**src/rtl/max7219_ctrl_pkg.sv**
```systemverilog
// max7219_ctrl_pkg: MAX7219 register map, controller states and power-up table.
package max7219_ctrl_pkg;

    localparam logic [7:0] REG_NOOP      = 8'h00;
    localparam logic [7:0] REG_DIGIT0    = 8'h01;
    localparam logic [7:0] REG_DECODE    = 8'h09;
    localparam logic [7:0] REG_INTENSITY = 8'h0A;
    localparam logic [7:0] REG_SCANLIM   = 8'h0B;
    localparam logic [7:0] REG_SHUTDOWN  = 8'h0C;
    localparam logic [7:0] REG_TEST      = 8'h0F;
    localparam int INIT_LEN = 6;

    typedef enum logic [2:0] {INIT_LOAD, IDLE, LOAD, START, WAIT_BUSY, WAIT_DONE} state_t;

    function automatic logic [15:0] init_entry(input logic [2:0] i, input logic [2:0] scan,
                                               input logic [3:0] inten);
        return i == 3'd0 ? {REG_SHUTDOWN, 8'h00} :
               i == 3'd1 ? {REG_TEST, 8'h00} :
               i == 3'd2 ? {REG_DECODE, 8'h00} :
               i == 3'd3 ? {REG_SCANLIM, 5'b0, scan} :
               i == 3'd4 ? {REG_INTENSITY, 4'b0, inten} :
               i == 3'd5 ? {REG_SHUTDOWN, 8'h01} : {REG_NOOP, 8'h00};
    endfunction

endpackage

```
**src/rtl/max7219_rowbuf.sv**
```systemverilog
// max7219_rowbuf: 8x8 frame buffer with per-row dirty bits and lowest-dirty-row encoder.
module max7219_rowbuf (
    input  logic       clk,
    input  logic       rst,
    input  logic       wr_en,
    input  logic [2:0] wr_row,
    input  logic [7:0] wr_data,
    input  logic       clr_en,
    input  logic [2:0] clr_row,
    input  logic       set_all,
    input  logic [2:0] rd_row,
    output logic [7:0] rd_data,
    output logic       any_dirty,
    output logic [2:0] low_row
);
    logic [7:0] mem [8];
    logic [7:0] dirty;

    // A write in the same cycle as a clear keeps the row dirty so the new value is sent.
    always_ff @(posedge clk or posedge rst) begin
        if (rst) begin
            mem   <= '{default: 8'h00};
            dirty <= 8'hFF;
        end else begin
            if (wr_en) mem[wr_row] <= wr_data;
            dirty <= set_all ? 8'hFF :
                     (dirty & ~(clr_en ? 8'b1 << clr_row : 8'h00)) | (wr_en ? 8'b1 << wr_row : 8'h00);
        end
    end

    always_comb begin
        low_row = 3'd0;
        for (int i = 7; i >= 0; i--) low_row = dirty[i] ? 3'(i) : low_row;
    end

    assign rd_data   = mem[rd_row];
    assign any_dirty = |dirty;
endmodule

```
**src/rtl/max7219_ctrl.sv**
```systemverilog
// max7219_ctrl: runs the MAX7219 power-up sequence, then streams changed rows and
// intensity updates to the serial driver as (address, data) pairs.
module max7219_ctrl
    import max7219_ctrl_pkg::*;
#(
    parameter logic [3:0] INIT_INTENSITY = 4'h8,
    parameter logic [2:0] SCAN_LIMIT     = 3'd7,
    parameter logic [7:0] START_TIMEOUT  = 8'd15
) (
    input  logic       sys_clk,
    input  logic       rst,
    input  logic       init_req,
    input  logic       wr_en,
    input  logic [2:0] wr_row,
    input  logic [7:0] wr_data,
    input  logic [3:0] intensity,
    input  logic       intensity_we,
    input  logic       tx_busy,
    output logic       tx_str,
    output logic [7:0] tx_addr,
    output logic [7:0] tx_data,
    output logic       init_done,
    output logic       ready,
    output logic       err
);
    state_t     state, nxt;
    logic [2:0] idx, low_row;
    logic [3:0] int_reg;
    logic [7:0] cnt, rd_data;
    logic       int_pend, init_pend, any_dirty;
    logic       work, cap_int, cap_row, timeout, done, restart, init_more;

    max7219_rowbuf u_rowbuf (
        .clk(sys_clk), .rst(rst), .wr_en(wr_en), .wr_row(wr_row), .wr_data(wr_data),
        .clr_en(cap_row), .clr_row(low_row), .set_all(restart), .rd_row(low_row),
        .rd_data(rd_data), .any_dirty(any_dirty), .low_row(low_row)
    );

    always_ff @(posedge sys_clk or posedge rst) begin
        if (rst) state <= INIT_LOAD;
        else     state <= nxt;
    end

    always_comb begin
        work      = int_pend || any_dirty;
        cap_int   = state == LOAD && int_pend;
        cap_row   = state == LOAD && !int_pend && any_dirty;
        timeout   = state == WAIT_BUSY && !tx_busy && cnt == START_TIMEOUT - 8'd1;
        done      = state == WAIT_DONE && !tx_busy;
        restart   = init_pend && (state == IDLE || done);
        init_more = !init_done && idx != 3'(INIT_LEN - 1);
        nxt       = state;
        case (state)
            INIT_LOAD: nxt = START;
            IDLE:      nxt = restart ? INIT_LOAD : work ? LOAD : IDLE;
            LOAD:      nxt = work ? START : IDLE;
            START:     nxt = WAIT_BUSY;
            WAIT_BUSY: nxt = tx_busy ? WAIT_DONE : timeout ? START : WAIT_BUSY;
            WAIT_DONE: nxt = !tx_busy ? ((restart || init_more) ? INIT_LOAD : IDLE) : WAIT_DONE;
            default:   nxt = INIT_LOAD;
        endcase
    end

    // Intensity written before table entry 4 is captured rides along with the init sequence.
    always_ff @(posedge sys_clk or posedge rst) begin
        if (rst) begin
            idx       <= 3'd0;
            int_reg   <= INIT_INTENSITY;
            int_pend  <= 1'b0;
            init_pend <= 1'b0;
            cnt       <= 8'd0;
            err       <= 1'b0;
            init_done <= 1'b0;
            tx_addr   <= 8'h00;
            tx_data   <= 8'h00;
        end else begin
            int_reg   <= intensity_we ? intensity : int_reg;
            int_pend  <= (intensity_we && !(!init_done && idx < 3'd4)) || (int_pend && !cap_int && !restart);
            init_pend <= init_req || (init_pend && !restart);
            cnt       <= state == START ? 8'd0 : state == WAIT_BUSY ? cnt + 8'd1 : cnt;
            err       <= restart ? 1'b0 : timeout ? 1'b1 : err;
            init_done <= restart ? 1'b0 : (done && !init_done && !init_more) ? 1'b1 : init_done;
            idx       <= restart ? 3'd0 : (done && init_more) ? idx + 3'd1 : idx;
            {tx_addr, tx_data} <= state == INIT_LOAD ? init_entry(idx, SCAN_LIMIT, int_reg) :
                                  cap_int ? {REG_INTENSITY, 4'b0, int_reg} :
                                  cap_row ? {REG_DIGIT0 + {5'b0, low_row}, rd_data} :
                                  {tx_addr, tx_data};
        end
    end

    assign tx_str = state == START;
    assign ready  = init_done && state == IDLE && !work && !init_pend;
endmodule

```
**config.mk**
```make
export PLATFORM = asap7
export DESIGN_NAME = max7219_ctrl
export DESIGN_NICKNAME = d
export VERILOG_FILES = /design/src/rtl/max7219_ctrl_pkg.sv /design/src/rtl/max7219_rowbuf.sv /design/src/rtl/max7219_ctrl.sv
export SDC_FILE = /design/constraint.sdc
export NUM_CORES = 1
export LEC_CHECK = 0
export BUFFER_PORTS_ARGS = -buffer_cell BUFx2_ASAP7_75t_R
export CAP_MARGIN = 20
export CELL_PAD_IN_SITES_DETAIL_PLACEMENT = 1
export CELL_PAD_IN_SITES_GLOBAL_PLACEMENT = 2
export CORE_ASPECT_RATIO = 0.9
export CORE_MARGIN = 1
export CORE_UTILIZATION = 43
export CORNER = WC
export CTS_CLUSTER_DIAMETER = 8
export DETAILED_ROUTE_END_ITERATION = 12
export GPL_TIMING_DRIVEN = 1
export HOLD_SLACK_MARGIN = 15.0
export PLACE_DENSITY_LB_ADDON = 0.08
export SLEW_MARGIN = 20
export SYNTH_ARGS = -nofsm -noshare
export SYNTH_HDL_FRONTEND = slang
export SYNTH_SLANG_ARGS = --single-unit
```
**constraint.sdc**
```tcl
# times in ps, capacitances in fF
create_clock -name sys_clk -period 930 [get_ports sys_clk]
set_input_delay 46.5 -clock sys_clk [delete_from_list [all_inputs] [get_ports sys_clk]]
set_output_delay 46.5 -clock sys_clk [all_outputs]
set_load 2 [all_outputs]
```
==> results of run 1 <==
cell type report:
cell class / count / area (µm²)
tie: 110 / 4.81
fill: 1357 / 102
sequential: 106 / 40.2
clock buffer: 9 / 0.919
timing repair buffer: 87 / 6.91
clock inverter: 7 / 0.948
tap: 100 / 2.92
inverter: 54 / 2.46
multi-input combinational: 390 / 41.8
worst reg2reg max path, stage by stage, from the launching register on:
cell and delay [ps]:
DFFASRHQNx1 155, AND2x4 61, AOI22x1 81, OAI21x1 93, BUFx2 87, AND3x1 46
OR4x1 61, AO31x2 30
synthesized netlist by cell type (2+ instances only):
cell         number
DFFASRHQNx1     106
OA21x2           88
NAND2x1          83
INVx1            51
OR3x1            36
BUFx2            30
AOI211x1         26
AND3x1           25
OA211x2          20
OAI21x1          15
AND2x2           14
AO21x1           12
BUFx3            10
AOI21x1           9
OR2x2             8
OR4x1             8
AND4x1            6
AO32x1            6
AOI221x1          5
NOR2x1            5
AO31x2            4
OAI22x1           4
BUFx6f            3
AND2x4            2
AO221x1           2
BUFx4f            2
INVx2             2
NOR3x1            2
XNOR2x2           2
XOR2x2            2
cells by family (layout without fill, tap and decap cells):
| kind of cell | Yosys count | in the layout | synth area share, % |
|---|---|---|---|
| buf+inv | 100 | 157 | 7.25 |
| other cells | 2 | 110 | 0.0989 |
| flops | 106 | 106 | 45.4 |
| simple gates | 193 | 193 | 20.0 |
| xor+xnor | 4 | 4 | 0.725 |
| compound gates | 193 | 193 | 26.5 |
stage by stage:
stage	hold slack (ps)	std cells
floorplan	53.1	706
global placement	79.5	800
detailed placement	80.2	804
CTS	16.6	856
global route	16.2	863
finish	18.8	863
layer usage:
metal	track usage, %	up-vias	wire length, µm
M7	0	-	0
M6	0	0	0
M5	1.62	0	39
M4	1.84	41	121
M3	19.3	264	1020
M2	23.6	3696	893
M1	-	2274	-
what timing repair did:
| item | CTS | global route |
|---|---|---|
| setup buffers | 0 | 0 |
| hold buffers | 36 | 1 |
| endpoints found under the hold margin | 128 | 7 |
cells in the final DEF (no fill, tap or decap), drive strengths merged, types with 6 or more instances in the layout:
cell type / instances
OA21: 88
OA211: 20
TIEHI: 106
BUF: 96
AND3: 26
AND4: 6
AO32: 6
AOI21: 9
NAND2: 84
OR3: 36
AND2: 16
DFFASRHQN: 106
AOI211: 26
OAI21: 15
AO21: 13
OR2: 8
OR4: 8
INV: 60
where the power goes:
part           internal (mW)  total (mW)  leakage (nW)  switching (mW)
clock                 0.0180      0.0580          27.7          0.0400
sequential             0.126       0.150           273          0.0234
combinational         0.0841       0.175           623          0.0907
total                  0.228       0.383           923           0.154
worst max path at each step:
stage                            startpoint         end  slack, ps  cells after the start
after floorplan                         rst  int_reg[3]        216                      1
after global placement    u_rowbuf.dirty[0]  tx_data[2]        337                      7
after detailed placement  u_rowbuf.dirty[0]  tx_data[1]        327                      7
after CTS                 u_rowbuf.dirty[0]  tx_data[1]        320                      7
after global routing      u_rowbuf.dirty[0]  tx_data[0]        291                      7
final                     u_rowbuf.dirty[0]  tx_data[1]        315                      7
==> impl_metrics.ini, run 1 <==
[run_status]
outcome = completed

[place]
port_buffers = 36
dpl_worst_slack_ps = 327
place_congestion = 0.585
post_dp_cell_area_um2 = 95.6
dpl.hpwl_um = 1410

[synthesis]
synth_top_area_cell = DFFASRHQNx1
synth-main-ff-cell = DFFASRHQNx1
ys_seq_area_share_pct = 45.4
synth_area_per_inst_um2 = 0.148
syn-cell-area_um2 = 88.5
netlist_cell_types = 40
yosysTopAreaCellShare_pct = 45.4
netlist_top_cells_area = DFFASRHQNx1 (45%), OA21x2 (10%), NAND2x1 (8.2%)
asyncSetResetFlopFracSynth_pct = 100
ys_ff_latch = 106
netlist_instances = 598
synth-warning-count = 1

[worst_setup_path]
crit_path_buffers_inverters = 1
end_kind = flop
crit_path_max_incr_delay_ps = 155
timing.critical_path.max_delay_family = compound AO/OA/AOI/OAI gates
timing.critical_path.cells = AND2x4 > AOI22x1 > OAI21x1 > BUFx2 > AND3x1 > OR4x1 > AO31x2
timing.critical_path.fanout_max = 18
setup.worst_path.class = reg -> reg
cp.arrival_ps = 716
crit_required_ps = 1030
ff2ff_path_depth = 7
timing.critical_path.from_type = flop
crit_slowest_cell = DFFASRHQNx1
setup.reg_to_reg.worst_slack_ps = 315
timing.rr.end = tx_data[1]
rr_startpoint = u_rowbuf.dirty[0]

[job]
drv_cap = 0

[power]
static-leakage-power_nw = 923
peakVddDrop_v = 0.00131
power.density_cell_area_nw_per_um2 = 3790
power_mw = 0.383

[sta]
slew_headroom_pct = 24.4
setup_repair_after_global_routing_missed_its_margin = no
skew_ps = 9.08
timing_max_transition_violations_final = 0
worst-slew-pin-transition_ps = 242
finalHoldViolCount = 0
timing.final.setup_violations = 0
post-route-period-util_pct = 66.2
finalWorstPathRequiredPeriod_ps = 615
post-route-worst-setup-slack_ps = 315
clock.fmax_ghz = 1.63
timing.setup.tns_ps = 0

[cts]
tritoncts = built
clk_latency_ps = 104
clk_pin_slew_worst_paths_ps = 51
inserted_clock_buffers = 9
clkSinkCount = 106
clock-root-buffer = BUFx4
clock_path_buffers = 2
cts_max_level = 3
cts.repair.resized = 0

[finish]
fin_nets = 779
final_cell_area_um2 = 101
largest_reg_flops = 64
syn_to_final_growth_pct = 14.1
final_layout_size_suffix_gt1_share_pct = 32.9
registers.top_by_ff_count = u_rowbuf.mem
fin_util_pct = 49.6
n_antenna_cell = 0

[routing]
routed_wirelength_um = 2070
final_antenna_net_count = 0
via_density = 7.27
post_drt_wl_per_cell_um = 2.40
drtIter0Drc = 136
drc = 0
via_count = 6275
drt_first_pass_iters = 4

[floorplanning]
core_um2 = 203
rows = 50
die_h_um = 15.6
die_width_um = 17.1
initial_core_utilization_pct = 43.5
total_die_area_um2 = 267
pin_count = 41

[grt]
wire_length_of_the_first_global_routing_pass_um = 3230
first_global_vias = 5862
grt.total_usage_pct = 9.51
grt_start_max_net_pins = 59
grt-ovfl-total = 0

[worst_hold_path]
hold_path_end = u_rowbuf.mem[43]
min_path_cells = 4
worst_hold_path_type = in -> reg
worstHoldStart = wr_row[2]
Power figures use the tool's default switching activity.
==> inputs of run 2 (changes only) <==
Clock period 930 ps to 600 ps, I/O delays scaled along.
==> run 2 against run 1 <==
Compared with the run above:
- clock power increased by 64%
- clock-buffer cell count increased by 2
- highest routed layer unchanged
- worst setup slack got worse by 270 ps
- non-clock buffer count increased by 15
- critical path depth decreased by 1
- cell count increased by 1.7%
- final area increased by 1.2%
==> impl_metrics.ini, run 2 (synthesis gave the netlist of run 1 again) <==
[run_status]
outcome = completed

[worst_setup_path]
setup.reg_to_reg.worst_slack_ps = 111
timing.critical_path.cells = BUFx2 > AND4x1 > AND3x1 > AND4x1 > AND2x2 > BUFx2
setup.worst_path.class = reg -> out
crit_path_max_incr_delay_ps = 103
rr_startpoint = u_rowbuf.dirty[4]
crit_required_ps = 570
cp.arrival_ps = 522
timing.critical_path.fanout_max = 7
end_kind = output port
crit_slowest_cell = DFFASRHQNx1
ff2ff_path_depth = 7
timing.critical_path.max_delay_family = simple AND/OR/NAND/NOR gates
crit_path_buffers_inverters = 2
timing.rr.end = tx_data[0]
timing.critical_path.from_type = flop

[finish]
final_layout_size_suffix_gt1_share_pct = 34.2
registers.top_by_ff_count = u_rowbuf.mem
syn_to_final_growth_pct = 15.4
leading_cell_types_in_the_layout_fill_and_taps_excluded = DFFASRHQNx1 (106), TIEHIx1 (106), BUFx2 (91), OA21x2 (88), NAND2x1 (83)
n_antenna_cell = 0
fin_nets = 794
largest_reg_flops = 64

[routing]
via_density = 7.30
post_drt_wl_per_cell_um = 2.37
via_count = 6411
drt_first_pass_iters = 4
drc = 0
final_antenna_net_count = 0
routed_wirelength_um = 2080
drtIter0Drc = 123

[cts]
clock_path_buffers = 2
cts_max_level = 3
inserted_clock_buffers = 9
clk_pin_slew_worst_paths_ps = 49
buffers_inserted_during_post_cts_setup_optimization = 0
clk_latency_ps = 101
clock-root-buffer = BUFx4
tritoncts = built
cts.repair.resized = 0
clkSinkCount = 106
cts-hold-fix-buffers = 46

[floorplanning]
rows = 50
initial_core_utilization_pct = 43.5
pin_count = 41
total_die_area_um2 = 267
die_h_um = 15.6
die_width_um = 17.1
core_um2 = 203

[power]
comb_power_share_pct = 46.1
p_seq_share_pct = 38.2
internal-power_mw = 0.365
clockPowerShare_pct = 15.8
switching_share_pct = 39.3
static-leakage-power_nw = 941
peakVddDrop_v = 0.00250
p_sw_mw = 0.237
power.density_cell_area_nw_per_um2 = 5910

[sta]
finalHoldViolCount = 0
timing.final.setup_violations = 0
timing.setup.tns_ps = 0
timing_max_transition_violations_final = 0
setup_repair_after_global_routing_missed_its_margin = no
finalWorstPathRequiredPeriod_ps = 552
post-route-worst-setup-slack_ps = 48.1
slew_headroom_pct = 23.6
worst-slew-pin-transition_ps = 244
post-route-period-util_pct = 92.0
clock.fmax_ghz = 1.81
skew_ps = 8.03

[place]
port_buffers = 36
place_congestion = 0.563
dpl_worst_slack_ps = 122
dpl.hpwl_um = 1460

[grt]
first_global_vias = 5974
grt_start_max_net_pins = 45
grt-ovfl-total = 0
grt.total_usage_pct = 9.60
wire_length_of_the_first_global_routing_pass_um = 3260

[worst_hold_path]
worstHoldStart = wr_data[4]
worst_hold_path_type = in -> reg
min_path_cells = 4
hold_path_end = u_rowbuf.mem[60]

[job]
drv_cap = 0
## run 2: cell count changes in the layout (fill, tap and decap cells not counted), sizes merged
cell / previous run / this run
BUF: 96 / 113
INV: 60 / 58
## run 2: cell type report
| class | instances | area (µm²) |
|---|---|---|
| fill | 1340 | 101 |
| multi-input combinational | 390 | 41.8 |
| sequential | 106 | 40.2 |
| timing repair buffer | 102 | 7.89 |
| tie | 110 | 4.81 |
| tap | 100 | 2.92 |
| inverter | 54 | 2.46 |
| clock buffer | 11 | 1.30 |
| clock inverter | 5 | 0.758 |
## run 2: worst max-delay path by stage
stage,end,start,cells past startpoint,slack [ps]
after global placement,tx_data[0],u_rowbuf.dirty[4],7,123
after detailed placement,tx_data[0],u_rowbuf.dirty[4],7,122
after floorplan,tx_data[1],u_rowbuf.dirty[4],7,145
after global routing,ready,u_rowbuf.dirty[0],6,25
final,ready,u_rowbuf.dirty[0],6,48
after CTS,ready,u_rowbuf.dirty[0],6,44
## run 2: layer usage
metal	GRT usage, %	wire length (µm)
M7	0	0
M6	0	0
M5	1.35	27
M4	2.45	160
M3	18.8	997
M2	24.3	892
## run 2: stage by stage
stage | util (%) | cells | power (mW) | area [µm²] | hold slack (ps)
2_1_floorplan | - | 706 | 0.475 | 93.2 | 36.6
3_3_place_gp | 47.0 | 807 | 0.503 | 95.6 | 64.0
3_5_place_dp | 47.4 | 814 | 0.507 | 96.4 | 64.9
4_1_cts | 50.1 | 876 | 0.606 | 102 | 21.9
5_1_grt | 50.2 | 878 | 0.627 | 102 | 19.7
6_report | 50.2 | 878 | 0.603 | 102 | 25.5
## run 2: tightest hold or removal path: cells and delay by family
kind	cells	cell delay [ps]
AO/OA/AOI/OAI	1	40
buffers and inverters	3	89
## run 2: power groups by stage
stage          Clock (mW)  Combinational (mW)  Sequential (mW)
2_1_floorplan           0               0.252            0.223
3_3_place_gp            0               0.269            0.234
3_5_place_dp            0               0.272            0.234
4_1_cts            0.0976               0.278            0.230
5_1_grt             0.101               0.293            0.233
6_report           0.0950               0.278            0.230
